--- src/rtl/scan_seq_ctrl_if.sv ---
// Handshake and panel-pin bundle between the scan sequencer and its surroundings.
// slave is the sequencer's view; master is the driving side (engines and system).
interface scan_seq_ctrl_if;
    logic       en;
    logic       vsync;
    logic       clr_req;
    logic       clr_start;
    logic       clr_done;
    logic       frm_start;
    logic       frm_done;
    logic [8:0] c_ctl;
    logic [8:0] f_ctl;
    logic [8:0] p_ctl;
    logic       busy;
    logic       err;
    logic [7:0] drop_cnt;
    logic [2:0] state;

    modport slave (
        input  en, vsync, clr_req, clr_done, frm_done, c_ctl, f_ctl,
        output clr_start, frm_start, p_ctl, busy, err, drop_cnt, state
    );

    modport master (
        output en, vsync, clr_req, clr_done, frm_done, c_ctl, f_ctl,
        input  clr_start, frm_start, p_ctl, busy, err, drop_cnt, state
    );
endinterface

--- src/rtl/scan_seq_ctrl.sv ---
// Row-scan sequencer: shares the panel pins between the clear and frame engines,
// aligns frames to vsync, blanks between passes and watchdogs each engine run.
module scan_seq_ctrl #(
    parameter int BLANK_CYC   = 16,
    parameter int TIMEOUT_CYC = 65535
) (
    input  logic           clk,
    input  logic           rst_n,
    scan_seq_ctrl_if.slave bus
);
    typedef enum logic [2:0] {
        IDLE    = 3'd0,
        CLR_RUN = 3'd1,
        WAIT_VS = 3'd2,
        FRM_RUN = 3'd3,
        BLANK   = 3'd4,
        ABORT   = 3'd5
    } state_e;

    // Pin order {col_start,col_shift,lrn,g1,g2,ren,woe,row_data,spare}; only lrn high.
    localparam logic [8:0] SAFE_CTL = 9'h040;
    localparam int BW = (BLANK_CYC > 1) ? $clog2(BLANK_CYC) : 1;
    localparam logic [BW-1:0] BLANK_LAST = BW'(BLANK_CYC - 1);
    localparam logic [15:0]   WD_LAST    = 16'(TIMEOUT_CYC - 1);

    state_e          state_q, state_d;
    logic            clr_pend_q, clr_pend_d;
    logic            clr_start_q, clr_start_d;
    logic            frm_start_q, frm_start_d;
    logic            err_q, err_d;
    logic            vsync_q;
    logic [7:0]      drop_q, drop_d;
    logic [15:0]     wd_q, wd_d;
    logic [BW-1:0]   blank_q, blank_d;
    logic [8:0]      p_ctl_q, p_ctl_d;
    logic            vs_edge;
    logic            run;

    always_comb begin
        vs_edge     = bus.vsync & ~vsync_q;
        run         = (state_q == CLR_RUN) || (state_q == FRM_RUN);
        state_d     = state_q;
        clr_pend_d  = clr_pend_q | bus.clr_req;
        clr_start_d = 1'b0;
        frm_start_d = 1'b0;
        err_d       = err_q;
        // Both counters restart from zero on every entry into their state.
        wd_d        = run ? wd_q + 16'd1 : 16'd0;
        blank_d     = (state_q == BLANK) ? blank_q + BW'(1) : '0;
        drop_d      = drop_q;
        if (vs_edge && (state_q != WAIT_VS) && (drop_q != 8'hFF))
            drop_d = drop_q + 8'd1;

        case (state_q)
            IDLE: begin
                if (bus.en) begin
                    if (clr_pend_q) begin
                        state_d     = CLR_RUN;
                        clr_start_d = 1'b1;
                        clr_pend_d  = bus.clr_req;
                    end else begin
                        state_d = WAIT_VS;
                    end
                end
            end
            CLR_RUN: begin
                if (bus.clr_done) begin
                    state_d = BLANK;
                end else if (wd_q == WD_LAST) begin
                    state_d    = ABORT;
                    err_d      = 1'b1;
                    clr_pend_d = 1'b1;
                end
            end
            WAIT_VS: begin
                if (!bus.en || clr_pend_q) begin
                    state_d = IDLE;
                end else if (vs_edge) begin
                    state_d     = FRM_RUN;
                    frm_start_d = 1'b1;
                end
            end
            FRM_RUN: begin
                if (bus.frm_done) begin
                    state_d = BLANK;
                end else if (wd_q == WD_LAST) begin
                    state_d    = ABORT;
                    err_d      = 1'b1;
                    clr_pend_d = 1'b1;
                end
            end
            BLANK: begin
                if (blank_q == BLANK_LAST)
                    state_d = (bus.en && !clr_pend_q) ? WAIT_VS : IDLE;
            end
            ABORT:   state_d = BLANK;
            default: state_d = IDLE;
        endcase

        // Pins follow the running engine one cycle late; an abort snaps them safe at once.
        case (state_q)
            CLR_RUN: p_ctl_d = bus.c_ctl;
            FRM_RUN: p_ctl_d = bus.f_ctl;
            default: p_ctl_d = SAFE_CTL;
        endcase
        if (state_d == ABORT)
            p_ctl_d = SAFE_CTL;
    end

    always_ff @(posedge clk or negedge rst_n) begin
        if (!rst_n) begin
            state_q     <= IDLE;
            clr_pend_q  <= 1'b1;
            clr_start_q <= 1'b0;
            frm_start_q <= 1'b0;
            err_q       <= 1'b0;
            vsync_q     <= 1'b0;
            drop_q      <= 8'd0;
            wd_q        <= 16'd0;
            blank_q     <= '0;
            p_ctl_q     <= SAFE_CTL;
        end else begin
            state_q     <= state_d;
            clr_pend_q  <= clr_pend_d;
            clr_start_q <= clr_start_d;
            frm_start_q <= frm_start_d;
            err_q       <= err_d;
            vsync_q     <= bus.vsync;
            drop_q      <= drop_d;
            wd_q        <= wd_d;
            blank_q     <= blank_d;
            p_ctl_q     <= p_ctl_d;
        end
    end

    assign bus.clr_start = clr_start_q;
    assign bus.frm_start = frm_start_q;
    assign bus.p_ctl     = p_ctl_q;
    assign bus.busy      = (state_q != IDLE);
    assign bus.err       = err_q;
    assign bus.drop_cnt  = drop_q;
    assign bus.state     = state_q;
endmodule

--- src/flat_wrapper.sv ---
// flat-port wrapper written by rule: the top's interface ports become plain ports
module scan_seq_ctrl_flat 
#(
    parameter int BLANK_CYC   = 16,
    parameter int TIMEOUT_CYC = 65535
)
  (clk, rst_n, bus_en, bus_vsync, bus_clr_req, bus_clr_done, bus_frm_done, bus_c_ctl, bus_f_ctl, bus_clr_start, bus_frm_start, bus_p_ctl, bus_busy, bus_err, bus_drop_cnt, bus_state);
  scan_seq_ctrl_if bus_i ();
  input  logic clk;
  input  logic rst_n;
  input wire logic [$bits(bus_i.en)-1:0] bus_en;
  input wire logic [$bits(bus_i.vsync)-1:0] bus_vsync;
  input wire logic [$bits(bus_i.clr_req)-1:0] bus_clr_req;
  input wire logic [$bits(bus_i.clr_done)-1:0] bus_clr_done;
  input wire logic [$bits(bus_i.frm_done)-1:0] bus_frm_done;
  input wire logic [$bits(bus_i.c_ctl)-1:0] bus_c_ctl;
  input wire logic [$bits(bus_i.f_ctl)-1:0] bus_f_ctl;
  output wire logic [$bits(bus_i.clr_start)-1:0] bus_clr_start;
  output wire logic [$bits(bus_i.frm_start)-1:0] bus_frm_start;
  output wire logic [$bits(bus_i.p_ctl)-1:0] bus_p_ctl;
  output wire logic [$bits(bus_i.busy)-1:0] bus_busy;
  output wire logic [$bits(bus_i.err)-1:0] bus_err;
  output wire logic [$bits(bus_i.drop_cnt)-1:0] bus_drop_cnt;
  output wire logic [$bits(bus_i.state)-1:0] bus_state;
  assign bus_i.en = bus_en;
  assign bus_i.vsync = bus_vsync;
  assign bus_i.clr_req = bus_clr_req;
  assign bus_i.clr_done = bus_clr_done;
  assign bus_i.frm_done = bus_frm_done;
  assign bus_i.c_ctl = bus_c_ctl;
  assign bus_i.f_ctl = bus_f_ctl;
  assign bus_clr_start = bus_i.clr_start;
  assign bus_frm_start = bus_i.frm_start;
  assign bus_p_ctl = bus_i.p_ctl;
  assign bus_busy = bus_i.busy;
  assign bus_err = bus_i.err;
  assign bus_drop_cnt = bus_i.drop_cnt;
  assign bus_state = bus_i.state;
  scan_seq_ctrl #(.BLANK_CYC(BLANK_CYC), .TIMEOUT_CYC(TIMEOUT_CYC)) u_core (.clk(clk), .rst_n(rst_n), .bus(bus_i));
endmodule
--- config.mk ---
export PLATFORM = ihp-sg13g2
export DESIGN_NAME = scan_seq_ctrl_flat
export DESIGN_NICKNAME = d
export VERILOG_FILES = /design/src/rtl/scan_seq_ctrl_if.sv /design/src/rtl/scan_seq_ctrl.sv /design/src/flat_wrapper.sv
export SDC_FILE = /design/constraint.sdc
export NUM_CORES = 1
export LEC_CHECK = 0
export ABC_AREA = 1
export BUFFER_PORTS_ARGS = -buffer_cell sg13g2_buf_2
export CORE_ASPECT_RATIO = 0.75
export CORE_UTILIZATION = 58
export CTS_CLUSTER_DIAMETER = 50
export DETAILED_ROUTE_END_ITERATION = 12
export PLACE_DENSITY = 0.86
export SYNTH_ARGS = -nofsm -noshare
export SYNTH_HDL_FRONTEND = slang
export SYNTH_SLANG_ARGS = --single-unit
--- constraint.sdc ---
create_clock -name clk -period 1.65 [get_ports clk]
set_input_delay 0.0825 -clock clk [delete_from_list [all_inputs] [get_ports clk]]
set_output_delay 0.0825 -clock clk [all_outputs]
set_load 0.005 [all_outputs]
Word-level counts from Yosys, hierarchy flattened
Cells that the tools add are included.
W data, S select, Z words.
{"block": "word_totals", "ff_bits": 45, "latch_bits": 0, "ramBits": 0, "mem_bits_ro": 0, "in_bits": 25, "output_inout_bits": 24, "word_cells": 69, "mem_count": 0}
{"block": "classes", "add_sub_neg": 3, "n_mul": 0, "n_div": 0, "n_lt_le_gt_ge": 0, "eq_ne": 12, "shift": 0, "muxes": 30, "bitwise_logic": 3, "reduce_logical": 11}
{"operator": "$mux W3", "n": 7}
{"operator": "$pmux W3 S6", "n": 1}
{"operator": "$pmux W9 S2", "n": 1}
{"operator": "$add A16 B1 Y16 const B", "n": 1}
{"operator": "$eq A16 B16 Y1 const B", "n": 1}
{"operator": "$mux W16", "n": 1}
{"operator": "$mux W1", "n": 14}
{"operator": "$eq A3 B3 Y1 const B", "n": 3}
{"operator": "$mux W9", "n": 1}
{"operator": "$add A8 B1 Y8 const B", "n": 1}
{"operator": "$ne A8 B8 Y1 const B", "n": 1}
{"operator": "$eq A3 B2 Y1 const B", "n": 2}
{"operator": "$add A4 B1 Y4 const B", "n": 1}
{"operator": "$eq A4 B4 Y1 const B", "n": 1}
{"operator": "$mux W2", "n": 2}
{"operator": "$mux W4", "n": 1}
{"operator": "$ne A2 B2 Y1 const B", "n": 2}
{"operator": "$eq A3 B1 Y1 const B", "n": 1}
{"operator": "$logic_and A1 B1 Y1", "n": 3}
{"operator": "$logic_not A3 Y1", "n": 1}
{"operator": "$ne A3 B2 Y1 const B", "n": 1}
{"operator": "$pmux W1 S3", "n": 1}
{"operator": "$reduce_and A3 Y1", "n": 1}
{"operator": "$reduce_bool A3 Y1", "n": 1}
{"operator": "7 further kinds", "n": 9}

Logic depth before layout (Yosys ltp)
Gate-level depths: netlist (run 1).
{"block": "depth", "word_depth": 7, "depth_mapped": 11, "mapped_depth_nobuf": 10}

Worst setup path before layout (run 1)
Ideal clock, no wire load.
{"block": "synth_timing", "path_type": "register to register", "startpoint": "register u_core.drop_q[0] (netlist: u_core.bus.drop_cnt[0])", "endpoint": "register u_core.drop_q[6] (netlist: u_core.bus.drop_cnt[6])", "setup_ns": 0.127, "arrival_time_ns": 0.918, "t_required_ns": 1.523, "path_slack_ns": 0.605, "path_stages_with_launch": 12, "n_path_buf": 1, "synth_period_minus_slack_ns": 1.045, "cell_sequence": "dfrbpq_1 > nand2_2 > nor2_2 > nand2_2 > nor2b_2 > nand2_1 > nor2b_1 > nand2_1 > nand2_2 > buf_8 > nand2_1 > o21ai_1"}
{"block": "synth_via", "elab_chain_cells": 2, "word_cells_on_any_way": 3, "cone_classes": "add/sub (1); eq/ne (1); reduce/logical (1)"}
{"element": "start: declaration", "line_no": "scan_seq_ctrl.sv:32", "rtl": "logic [7:0] drop_q, drop_d;"}
{"element": "start signal: assignment", "line_no": "scan_seq_ctrl.sv:129", "rtl": "drop_q <= drop_d;"}
{"element": "branches (longest 2 deep; another with $add A8 B1 Y8)"}
Several ways; the timed one is not identified.
A chain may end at the register's enable or synchronous reset.

Final worst setup path (run 1)
{"block": "layout_timing", "startpoint": "register u_core.state_q[0] (netlist: u_core.bus.state[0])", "endpoint": "register u_core.p_ctl_q[2] (netlist: u_core.bus.p_ctl[2])"}
{"block": "layout_via", "elab_chain_cells": 5, "word_cells_on_any_way": 17, "cone_classes": "eq/ne (6); mux (10); reduce/logical (1)"}
{"element": "start: declaration", "line_no": "scan_seq_ctrl.sv:26", "rtl": "state_e state_q, state_d;"}
{"element": "start signal: assignment", "line_no": "scan_seq_ctrl.sv:123", "rtl": "state_q <= state_d;"}
{"element": "$mux W3 (on tied branches)", "line_no": "scan_seq_ctrl.sv:69, scan_seq_ctrl.sv:86, scan_seq_ctrl.sv:78"}
{"element": "$mux W3 (on tied branches)", "line_no": "scan_seq_ctrl.sv:84, scan_seq_ctrl.sv:76, scan_seq_ctrl.sv:67"}
{"element": "$pmux W3 S6", "line_no": "scan_seq_ctrl.sv:54", "rtl": "case (state_q)"}
{"element": "$eq A3 B3 Y1", "line_no": "scan_seq_ctrl.sv:106", "rtl": "if (state_d == ABORT)"}
{"element": "$mux W9 *", "line_no": "scan_seq_ctrl.sv:106"}
{"element": "named net u_core.p_ctl_d[2]", "line_no": "scan_seq_ctrl.sv:35", "rtl": "logic [8:0] p_ctl_q, p_ctl_d;"}
{"element": "end signal: assignment", "line_no": "scan_seq_ctrl.sv:132", "rtl": "p_ctl_q <= p_ctl_d;"}
{"element": "end: declaration", "line_no": "scan_seq_ctrl.sv:35"}
Mark *: on every way through the listed nets, which the timed path passes. The rest lies on a longest branch.

==> results.ini, run 1 <==
[pwr]
p_switching_uw=568
switching_share_pct=21.0
power_density_mw_per_mm2=613
pwr-share-clk_pct=16.0
p_seq_share_pct=66.7
p_comb_share_pct=17.3
total_power_mw=2.70
ir_drop_mv=4.68
cell_internal_pwr_mw=2.13
p_leak_nw=138

[clock_tree]
h-tree-depth=3
clk_latency_ns=0.22
cts_buffer_depth=2
cts_hold_buf=2
ctsResizeCount=0
cts_root_buffer=buf_4
numCtsBuffers=9
postCtsSetupRepairBufs=0
path_clk_slew_ns=0.05
cts.sinks=45
cts_tree=built

[layout]
nFillCells=302
area_growth_pct=17.7
n_antenna_cell=0
drive_gt1_share_pct=24.4
final_nets=319
seqCellArea_sq_mm=0.00220
multiInputGateArea_sq_mm=0.00133

[detailed_routing]
ant_nets=0
initialDrtViolationCount=102
firstDrtPassIters=4
routed_wl_um=6550
wire_per_inst_um=22.2
vias_per_cell=5.73
drc=0
vias=1691

[min_path]
min_path_type=input pin to register
worstHoldStart=bus_f_ctl[1]
min_to=u_core.bus.p_ctl[1]
whs_path_depth=3

[status]
status=complete, no violations

[floorplanning]
initial_core_util_pct=59.7
die-area_sq_mm=0.0134
die_y_um=105
die_w_um=128
ios=49
core.rowCount=18
n_tap_cell=0
core-area_sq_mm=0.00627

[placed_design]
io_buffer_count=48
gp_congestion=0.522
dp_hpwl_um=5170

[synthesis]
synth_simple_gate_area_share_pct=24.7
yosys_most_used_dff=dfrbpq_1
synthXorXnorAreaFrac_pct=2.72
synth.area.top_cells=dfrbpq_1, nor2_1, nand2_1, inv_1, nor3_1
synth_top_area_share_pct=58.9
synth_fp_nets=249
synthTopCellsByCount=dfrbpq_1, nor2_1, inv_1, nand2_1, nor3_1
ys_types=25
avgSynthCellArea_sq_um=16.7
muxShareOfSynthArea_pct=0
synth_compound_gate_area_share_pct=8.19
synth_seq_area_share_pct=58.9
syn-cell-area_sq_mm=0.00374
synth_comb_area_leader=simple AND/OR/NAND/NOR gates
yosysTopAreaCell=dfrbpq_1
synth.most_common_cell=dfrbpq_1
syn_inst=224
yosysWarnings=1
synth_seq_cells=45

[setup_path]
cp-start-kind=register
critPathKind=register to register
r2r-end=u_core.bus.p_ctl[2]
rrSetupSlack_ns=0.27
critPathRequiredTime_ns=1.76
crit_fanout=8
rr_worst_depth=9
arrival_ns=1.48
r2r-start=u_core.bus.state[0]
critPathCaptureType=register

[flow_run]
drv_cap=0

[timing]
fin_crit_sh_pct=83.4
rsz0062_at_grt=no
tightest_slew_ns=0.243
final_max_slew_viol_count=0
drv_fanout=0
skew_ns=0.00432
hold_viol=0
setup_tns_ns=0
hold_ws_ns=0.0542
fin_crit_ns=1.38
slew_headroom_pct=90.3
clock.fmax_ghz=0.726
setup_viol=0

[global_routing]
antenna_found_initial=0
grt_start_max_net_pins=9
gr-total-overflow=0
grt_use_total_pct=6.99
grt_pass1_wl_um=10100
first_global_vias=1636

==> layout by cell type, fill, tap and decap left out <==
master,netlist,layout
xor2_1,2,2
dfrbpq_1,45,45
inv_2,1,1
buf_1,2,12
or3_1,1,1
nor4_1,2,2
o21ai_1,14,14
nand2_1,27,27
nor2_2,5,5
nor2b_1,4,4
nand2b_1,4,4
nand2_2,5,5
buf_4,0,9
nor3_2,1,1
a21oi_1,6,6
a22oi_1,9,9
nand4_1,4,4
nor2_1,31,31
nor2b_2,3,3
xnor2_1,5,5
nand3_1,4,4
buf_2,0,48
inv_1,29,32
nor3_1,17,17
a221oi_1,1,1
dlygate4sd3_1,0,2
a21o_1,1,1
==> stage by stage <==
step	area, sq um	setup slack, ns	util [%]	cells
after floorplan	3740	0.605	-	224
after global placement	4230	0.308	67.4	281
after detailed placement	4230	0.287	67.4	281
after CTS	4410	0.268	70.3	295
after global routing	4410	0.113	70.3	295
final	4410	0.273	70.3	295
==> critical path, cell delays in order, from the launching register on <==
cell      delay [ns]
dfrbpq_1        0.24
inv_1           0.07
nor2_2          0.15
inv_2           0.12
nor2_2          0.11
nand2b_1        0.09
o21ai_1         0.09
nor2b_2         0.16
buf_1           0.16
nor2_1          0.07
==> power groups by stage <==
stage	registers [mW]	clock network, mW	logic, mW
final	1.80	0.433	0.467
after global routing	1.81	0.482	0.528
after CTS	1.80	0.444	0.469
after detailed placement	1.82	0	0.463
after global placement	1.81	0	0.450
after floorplan	1.80	0	0.252
==> registers in the layout (all words and copies together) (netlist names) <==
name,count
u_core.blank_q,4
u_core.bus.state,3
u_core.wd_q,16
u_core.bus.p_ctl,9
u_core.clr_pend_q,1
u_core.bus.drop_cnt,8
u_core.bus.clr_start,1
u_core.bus.frm_start,1
u_core.vsync_q,1
u_core.bus.err,1
==> logic make-up after synthesis <==
| kind of cell | count (synthesis) |
|---|---|
| DFF | 45 |
| AOI/OAI and AO/OA | 31 |
| and+or+nand+nor | 108 |
| buffers and inverters | 33 |
| xor gates and xnor gates | 7 |
==> worst max-delay path by stage <==
stage	startpoint	endpoint	slack, ns	cells after the start
floorplan	u_core.bus.drop_cnt[0]	u_core.bus.drop_cnt[6]	0.60	11
global route	u_core.bus.state[0]	u_core.bus.p_ctl[2]	0.11	9
detailed placement	u_core.bus.state[0]	u_core.bus.p_ctl[2]	0.29	9
global placement	u_core.bus.state[0]	u_core.bus.p_ctl[4]	0.31	9
finish	u_core.bus.state[0]	u_core.bus.p_ctl[2]	0.27	9
CTS	u_core.bus.state[0]	u_core.bus.p_ctl[2]	0.27	9
==> area by class of cell <==
class | instances | share of cell area (%)
repair buffers | 62 | 12.6
clock buffers | 9 | 2.97
flip-flops and latches | 45 | 50.0
multi-input cells | 146 | 30.3
inverters | 30 | 3.75
clock inverters | 3 | 0.371
==> per-layer routing <==
layer	global-route usage, %	routed length (um)	vias up
Metal5	0	11	-
Metal4	0	174	2
Metal3	10.7	2740	38
Metal2	18.2	3620	744
Metal1	-	-	907
(Power assumes the default switching activity.)
==> run 2, diff against run 1 <==
Settings changed: ABC_AREA 1 to 0, CORE_UTILIZATION 58 to 54, PLACE_DENSITY 0.86 to 0.81.
Clock period 1.65 ns to 1.38 ns, I/O delays scaled along.
==> run 2 against run 1 <==
Flip-flop and latch count unchanged. Core utilization down 2.4 points. Global-route usage down 0.87 points. Critical path depth down 4. Sequential share of layout area down 0.81 points. Sequential power up 19%. Maximum frequency up 19%. First-iteration DRC count down 31%. Final area up 1.6%. Non-clock buffer count up 4.
==> results.ini, run 2 <==
[floorplanning]
ios=49  ; unchanged
die_w_um=132  ; was 128 um
initial_core_util_pct=58.3  ; was 59.7%
die-area_sq_mm=0.0143  ; was 0.0134 sq mm
core-area_sq_mm=0.00660  ; was 0.00627 sq mm
core.rowCount=18  ; unchanged
n_tap_cell=0  ; unchanged
die_y_um=108  ; was 105 um

[min_path]
min_path_type=input pin to async pin  ; was input pin to register

[setup_path]
crit_fanout=8  ; unchanged
r2r-start=u_core.wd_q[5]  ; was u_core.bus.state[0]
critPathKind=register to register  ; unchanged
cp-start-kind=register  ; unchanged
critPathMaxStageDelay_ns=0.23  ; was 0.24 ns
arrival_ns=1.27  ; was 1.48 ns
crit_path_cell_trace=nand4_1, buf_1, nor4_1, xnor2_1, nor2_1  ; was inv_1, nor2_2, inv_2, nor2_2, nand2b_1, o21ai_1, nor2b_2, buf_1, nor2_1
critPathRequiredTime_ns=1.49  ; was 1.76 ns
critPathCaptureType=register  ; unchanged
crit_slowest_cell=dfrbpq_1  ; unchanged
critPathTopFamily=simple AND/OR/NAND/NOR gates  ; unchanged
crit_start=u_core.wd_q[5]  ; was u_core.bus.state[0]
critPathBufInv=1  ; was 3

[layout]
layout_commonest_cell=buf_2  ; unchanged
final_cell_area_sq_mm=0.00448  ; was 0.00441 sq mm
nFillCells=314  ; was 302
fin_util_pct=67.9  ; was 70.3%
drive_gt1_share_pct=23.1  ; was 24.4%
mostFrequentLayoutCells=buf_2, dfrbpq_1, nor2_1, buf_1  ; was buf_2, dfrbpq_1, inv_1, nor2_1, nand2_1
n_antenna_cell=0  ; unchanged
top_register=u_core.wd_q  ; unchanged
final_nets=301  ; was 319
largest_reg_flops=16  ; unchanged
area_growth_pct=16.4  ; was 17.7%

[synthesis]
syn_inst=208  ; was 224
synthTopCellsByCount=dfrbpq_1, nor2_1, nand2_1, xnor2_1, nor2b_1  ; was dfrbpq_1, nor2_1, inv_1, nand2_1, nor3_1
yosysTopAreaCell=dfrbpq_1  ; unchanged
synth.area.top_cells=dfrbpq_1, nor2_1, xnor2_1, xor2_1, nor2b_1  ; was dfrbpq_1, nor2_1, nand2_1, inv_1, nor3_1
synth_fp_nets=233  ; was 249
avgSynthCellArea_sq_um=18.5  ; was 16.7 sq um
yosys_most_used_dff=dfrbpq_1  ; unchanged
synth.most_common_cell=dfrbpq_1  ; unchanged
yosysWarnings=1  ; unchanged
ys_types=30  ; was 25
syn-cell-area_sq_mm=0.00385  ; was 0.00374 sq mm
synth_seq_cells=45  ; unchanged
synth_seq_area_share_pct=57.3  ; was 58.9%
synth_top_area_share_pct=57.3  ; was 58.9%

[global_routing]
antenna_found_initial=0  ; unchanged
first_global_vias=1634  ; was 1636
grt_start_max_net_pins=9  ; unchanged
gr-total-overflow=0  ; unchanged
grt_use_total_pct=6.11  ; was 6.99%
grt_pass1_wl_um=9850  ; was 10100 um

[clock_tree]
cts_tree=built  ; unchanged
path_clk_slew_ns=0.04  ; was 0.05 ns
cts_root_buffer=buf_4  ; unchanged
numCtsBuffers=9  ; unchanged
ctsResizeCount=0  ; unchanged
h-tree-depth=3  ; unchanged
cts_buffer_depth=2  ; unchanged
cts.sinks=45  ; unchanged
clk_latency_ns=0.22  ; about the same

[timing]
final_max_slew_viol_count=0  ; unchanged
hold_viol=0  ; unchanged
skew_ns=0.00464  ; was 0.00432 ns
fin_crit_ns=1.16  ; was 1.38 ns
fin_crit_sh_pct=84.0  ; was 83.4%
setup_tns_ns=0  ; unchanged
setup_viol=0  ; unchanged
tightest_slew_ns=0.311  ; was 0.243 ns
rsz0062_at_grt=no  ; unchanged
clock.fmax_ghz=0.863  ; was 0.726 GHz
slew_headroom_pct=87.6  ; was 90.3%
drv_fanout=0  ; unchanged
hold_ws_ns=0.0466  ; was 0.0542 ns

[status]
status=complete, no violations  ; unchanged

[pwr]
power_density_mw_per_mm2=688  ; was 613 mW/mm^2
total_power_mw=3.08  ; was 2.70 mW
ir_drop_mv=8.97  ; was 4.68 mV
p_leak_nw=157  ; was 138 nW

[detailed_routing]
drc=0  ; unchanged
firstDrtPassIters=4  ; unchanged
vias=1551  ; was 1691
vias_per_cell=5.60  ; was 5.73
routed_wl_um=6170  ; was 6550 um
ant_nets=0  ; unchanged
initialDrtViolationCount=70  ; was 102
wire_per_inst_um=22.3  ; was 22.2 um

[placed_design]
io_buffer_count=48  ; unchanged
gp_congestion=0.490  ; was 0.522
dp_hpwl_um=4990  ; was 5170 um
postPlaceCellArea_sq_mm=0.00431  ; was 0.00423 sq mm

[flow_run]
drv_cap=0  ; unchanged

run 2: cell count changes after synthesis, sizes merged, moves of 4 or more:
cell	previous run	this run
a21oi	6	10
nand3	4	8
buf	3	9
inv	30	6
nand2	32	13
nor3	18	7
nand2b	4	8
nor2b	7	11
o21ai	14	7
mux2	0	5
and4	0	4
a22oi	9	2
xnor2	5	13
xor2	2	8
run 2: area by class of cell:
type / instances / area [sq um] / share of cell area [%]
multi-input combinational: 148 / 1510 / 33.8
inverter: 6 / 32.7 / 0.729
timing repair buffer: 66 / 582 / 13.0
clock inverter: 3 / 16.3 / 0.365
sequential: 45 / 2200 / 49.2
clock buffer: 9 / 131 / 2.92
run 2: path summary, 6_finish.rpt:
kind	to	slack (ns)	depth (start not counted)
max	u_core.wd_q[15]	0.22	5
min	u_core.wd_q[1]	0.05	1
max reg2reg	u_core.wd_q[15]	0.22	5
min reg2reg	u_core.bus.drop_cnt[3]	0.31	2
max in group asynchronous	u_core.bus.clr_start	0.90	3
min in group clk	u_core.bus.state[1]	0.05	3
run 2: kinds of logic (layout without fill, tap and decap cells):
| group | count (synthesis) | in the layout | share of synthesized area, % |
|---|---|---|---|
| compound gates | 23 | 23 | 6.08 |
| xor+xnor | 21 | 21 | 7.92 |
| buf+inv | 15 | 84 | 3.40 |
| flops | 45 | 45 | 57.3 |
| mux | 5 | 5 | 2.36 |
| simple gates | 99 | 99 | 22.9 |
run 2: layer usage:
layer | track usage (%) | wire (um) | up-vias | part of all wire (%)
Metal2 | 13.6 | 2860 | 658 | 46
Metal4 | 0 | 74 | 0 | 1.2
Metal1 | - | - | 877 | -
Metal3 | 11.1 | 3240 | 16 | 52
Metal5 | 0 | 0 | - | 0
run 2: repair_timing:
item | 4_1_cts | 5_1_grt
hold buffers | 1 | 0
hold endpoints to repair | 1 | 0
setup buffers | 0 | 0
run 2: stage by stage:
step	std cells	worst slack, ns
after floorplan	208	0.472
after global placement	264	0.278
after detailed placement	264	0.243
after CTS	277	0.230
after global routing	277	0.140
final	277	0.221
run 2: where the power goes:
part           internal [mW]  switching (mW)
logic                  0.223           0.194
clock network          0.246           0.265
registers               2.02           0.130
total                   2.49           0.589
==> run 3, diff against run 2 <==
Clock period 1.38 ns to 1.08 ns, I/O delays scaled along.
==> run 3 against run 2 <==
First-iteration DRC count rose by 37%. Flip-flop and latch count did not move. Critical endpoint is now u_core.bus.p_ctl[3]. Maximum frequency rose by 13%. Count of clock-buffer cells in the layout did not move. Core utilization rose by 2.9 points. Final area rose by 4.2%. Sequential power rose by 27%. Clock skew rose by 0.0018 ns. Register-to-register slack got worse by 0.16 ns.
==> results.ini, run 3 (same netlist as run 2, synthesis figures left out) <==
[status]
status=complete, no violations  ; unchanged

[setup_path]
crit_slowest_cell=dfrbpq_1  ; unchanged
critPathRequiredTime_ns=1.19  ; was 1.49 ns
critPathCaptureType=register  ; unchanged
r2r-end=u_core.bus.p_ctl[3]  ; was u_core.wd_q[15]
critPathBufInv=1  ; unchanged
arrival_ns=1.14  ; was 1.27 ns
crit_fanout=7  ; was 8
cp-start-kind=register  ; unchanged
rrSetupSlack_ns=0.06  ; was 0.22 ns
critPathKind=register to register  ; unchanged
critPathTopFamily=simple AND/OR/NAND/NOR gates  ; unchanged
rr_worst_depth=5  ; unchanged
crit_path_cell_trace=nand3_1, nor3_2, a21o_2, buf_8, nor2_1  ; was nand4_1, buf_1, nor4_1, xnor2_1, nor2_1
r2r-start=u_core.wd_q[1]  ; was u_core.wd_q[5]
critPathMaxStageDelay_ns=0.25  ; was 0.23 ns

[min_path]
whs_path_depth=3
worstHoldStart=bus_f_ctl[1]
min_to=u_core.bus.p_ctl[1]
min_path_type=input pin to register  ; was input pin to async pin

[floorplanning]
die_w_um=132  ; unchanged
ios=49  ; unchanged
initial_core_util_pct=58.3  ; unchanged
n_tap_cell=0  ; unchanged
core.rowCount=18  ; unchanged
die_y_um=108  ; unchanged
core-area_sq_mm=0.00660  ; unchanged
die-area_sq_mm=0.0143  ; unchanged

[placed_design]
dp_hpwl_um=5360  ; was 4990 um
pre_cts_slack_ns=-0.0248  ; was 0.243 ns
io_buffer_count=48  ; unchanged
gp_congestion=0.491  ; was 0.490
postPlaceCellArea_sq_mm=0.00443  ; was 0.00431 sq mm

[global_routing]
grt_pass1_wl_um=11000  ; was 9850 um
first_global_vias=1777  ; was 1634
gr-total-overflow=0  ; unchanged
grt_start_max_net_pins=9  ; unchanged
antenna_found_initial=0  ; unchanged
grt_use_total_pct=6.95  ; was 6.11%

[timing]
setup_viol=0  ; unchanged
final_max_slew_viol_count=0  ; unchanged
hold_viol=0  ; unchanged
skew_ns=0.00639  ; was 0.00464 ns
slew_headroom_pct=91.1  ; was 87.6%
tightest_slew_ns=0.222  ; was 0.311 ns
drv_fanout=0  ; unchanged
setup_tns_ns=0  ; unchanged
finalWorstSetupSlack_ns=0.0576  ; was 0.221 ns
fin_crit_ns=1.02  ; was 1.16 ns
clock.fmax_ghz=0.978  ; was 0.863 GHz
fin_crit_sh_pct=94.7  ; was 84.0%
rsz0062_at_grt=yes  ; was no

[clock_tree]
cts_tree=built  ; unchanged
h-tree-depth=3  ; unchanged
numCtsBuffers=9  ; unchanged
cts_root_buffer=buf_4  ; unchanged
cts_buffer_depth=2  ; unchanged
cts.sinks=45  ; unchanged
clk_latency_ns=0.23  ; was 0.22 ns
path_clk_slew_ns=0.04  ; about the same

[pwr]
p_seq_share_pct=68.5  ; was 69.9%
ir_drop_mv=16.0  ; was 8.97 mV
p_comb_share_pct=14.8  ; was 13.6%
total_power_mw=3.98  ; was 3.08 mW
cell_internal_pwr_mw=3.20  ; was 2.49 mW
switching_share_pct=19.6  ; was 19.1%
power_density_mw_per_mm2=854  ; was 688 mW/mm^2
p_switching_uw=779  ; was 589 uW
p_leak_nw=146  ; was 157 nW
pwr-share-clk_pct=16.7  ; was 16.6%

[flow_run]
drv_cap=0  ; unchanged

[layout]
layout_commonest_cell=buf_2  ; unchanged
seqCellArea_sq_mm=0.00221  ; was 0.00220 sq mm
fin_util_pct=70.7  ; was 67.9%
multiInputGateArea_sq_mm=0.00154  ; was 0.00151 sq mm
area_growth_pct=21.3  ; was 16.4%
n_antenna_cell=0  ; unchanged
final_cell_area_sq_mm=0.00467  ; was 0.00448 sq mm
mostFrequentLayoutCells=buf_2, dfrbpq_1, nor2_1, buf_1  ; unchanged
nFillCells=301  ; was 314
top_register=u_core.wd_q  ; unchanged
final_nets=315  ; was 301
largest_reg_flops=16  ; unchanged
drive_gt1_share_pct=26.8  ; was 23.1%

[detailed_routing]
initialDrtViolationCount=96  ; was 70
drc=0  ; unchanged
firstDrtPassIters=4  ; unchanged
vias_per_cell=5.87  ; was 5.60
vias=1708  ; was 1551
ant_nets=0  ; unchanged
routed_wl_um=7070  ; was 6170 um
wire_per_inst_um=24.3  ; was 22.3 um

-- run 3: worst reg2reg max path: stages (launching register included) --
cell	delay [ns]
dfrbpq_1	0.25
nand3_1	0.21
nor3_2	0.16
a21o_2	0.17
buf_8	0.09
nor2_1	0.03
-- run 3: power by group through the flow --
stage / logic, mW / registers, mW / clock network, mW
after floorplan: 0.291 / 2.74 / 0
after detailed placement: 0.590 / 2.76 / 0
after global routing: 0.661 / 2.75 / 0.757
after global placement: 0.568 / 2.75 / 0
after CTS: 0.596 / 2.73 / 0.686
final: 0.590 / 2.73 / 0.665
-- run 3: layout make-up --
| type | count | area share [%] |
|---|---|---|
| flip-flops and latches | 45 | 47.3 |
| multi-input cells | 148 | 33.0 |
| repair buffers | 80 | 15.8 |
| clock buffers | 9 | 2.80 |
| inverters | 6 | 0.700 |
| clock inverters | 3 | 0.350 |
-- run 3: through the flow --
| step | std cells | hold slack [ns] |
|---|---|---|
| after CTS | 289 | 0.0118 |
| after global routing | 291 | 0.0141 |
| after detailed placement | 274 | 0.154 |
| after global placement | 274 | 0.154 |
| after floorplan | 208 | 0.0862 |
| final | 291 | 0.0230 |
-- run 3: how the worst max path moves through the flow --
stage	startpoint	endpoint	slack, ns	cells past startpoint
floorplan	u_core.bus.drop_cnt[0]	u_core.bus.drop_cnt[2]	0.17	4
global placement	u_core.wd_q[6]	u_core.wd_q[15]	0.05	5
detailed placement	u_core.wd_q[6]	u_core.wd_q[13]	-0.02	5
CTS	u_core.bus.state[1]	bus_state[1]	0.007	4
global route	u_core.wd_q[7]	u_core.wd_q[13]	-0.02	5
finish	u_core.wd_q[1]	u_core.bus.p_ctl[3]	0.06	5
-- run 3: what timing repair did --
item,in CTS,in global routing
pin swaps,1,1
setup buffers,2,2
setup endpoints to repair,5,15
hold buffers,1,0
hold endpoints to repair,1,0
resized for setup,0,10
-- run 3: layer usage --
layer	vias up	GRT usage, %	routed length [um]
Metal5	-	0	0
Metal4	0	0.513	174
Metal3	33	11.6	3410
Metal2	773	16.2	3490
Metal1	902	-	-
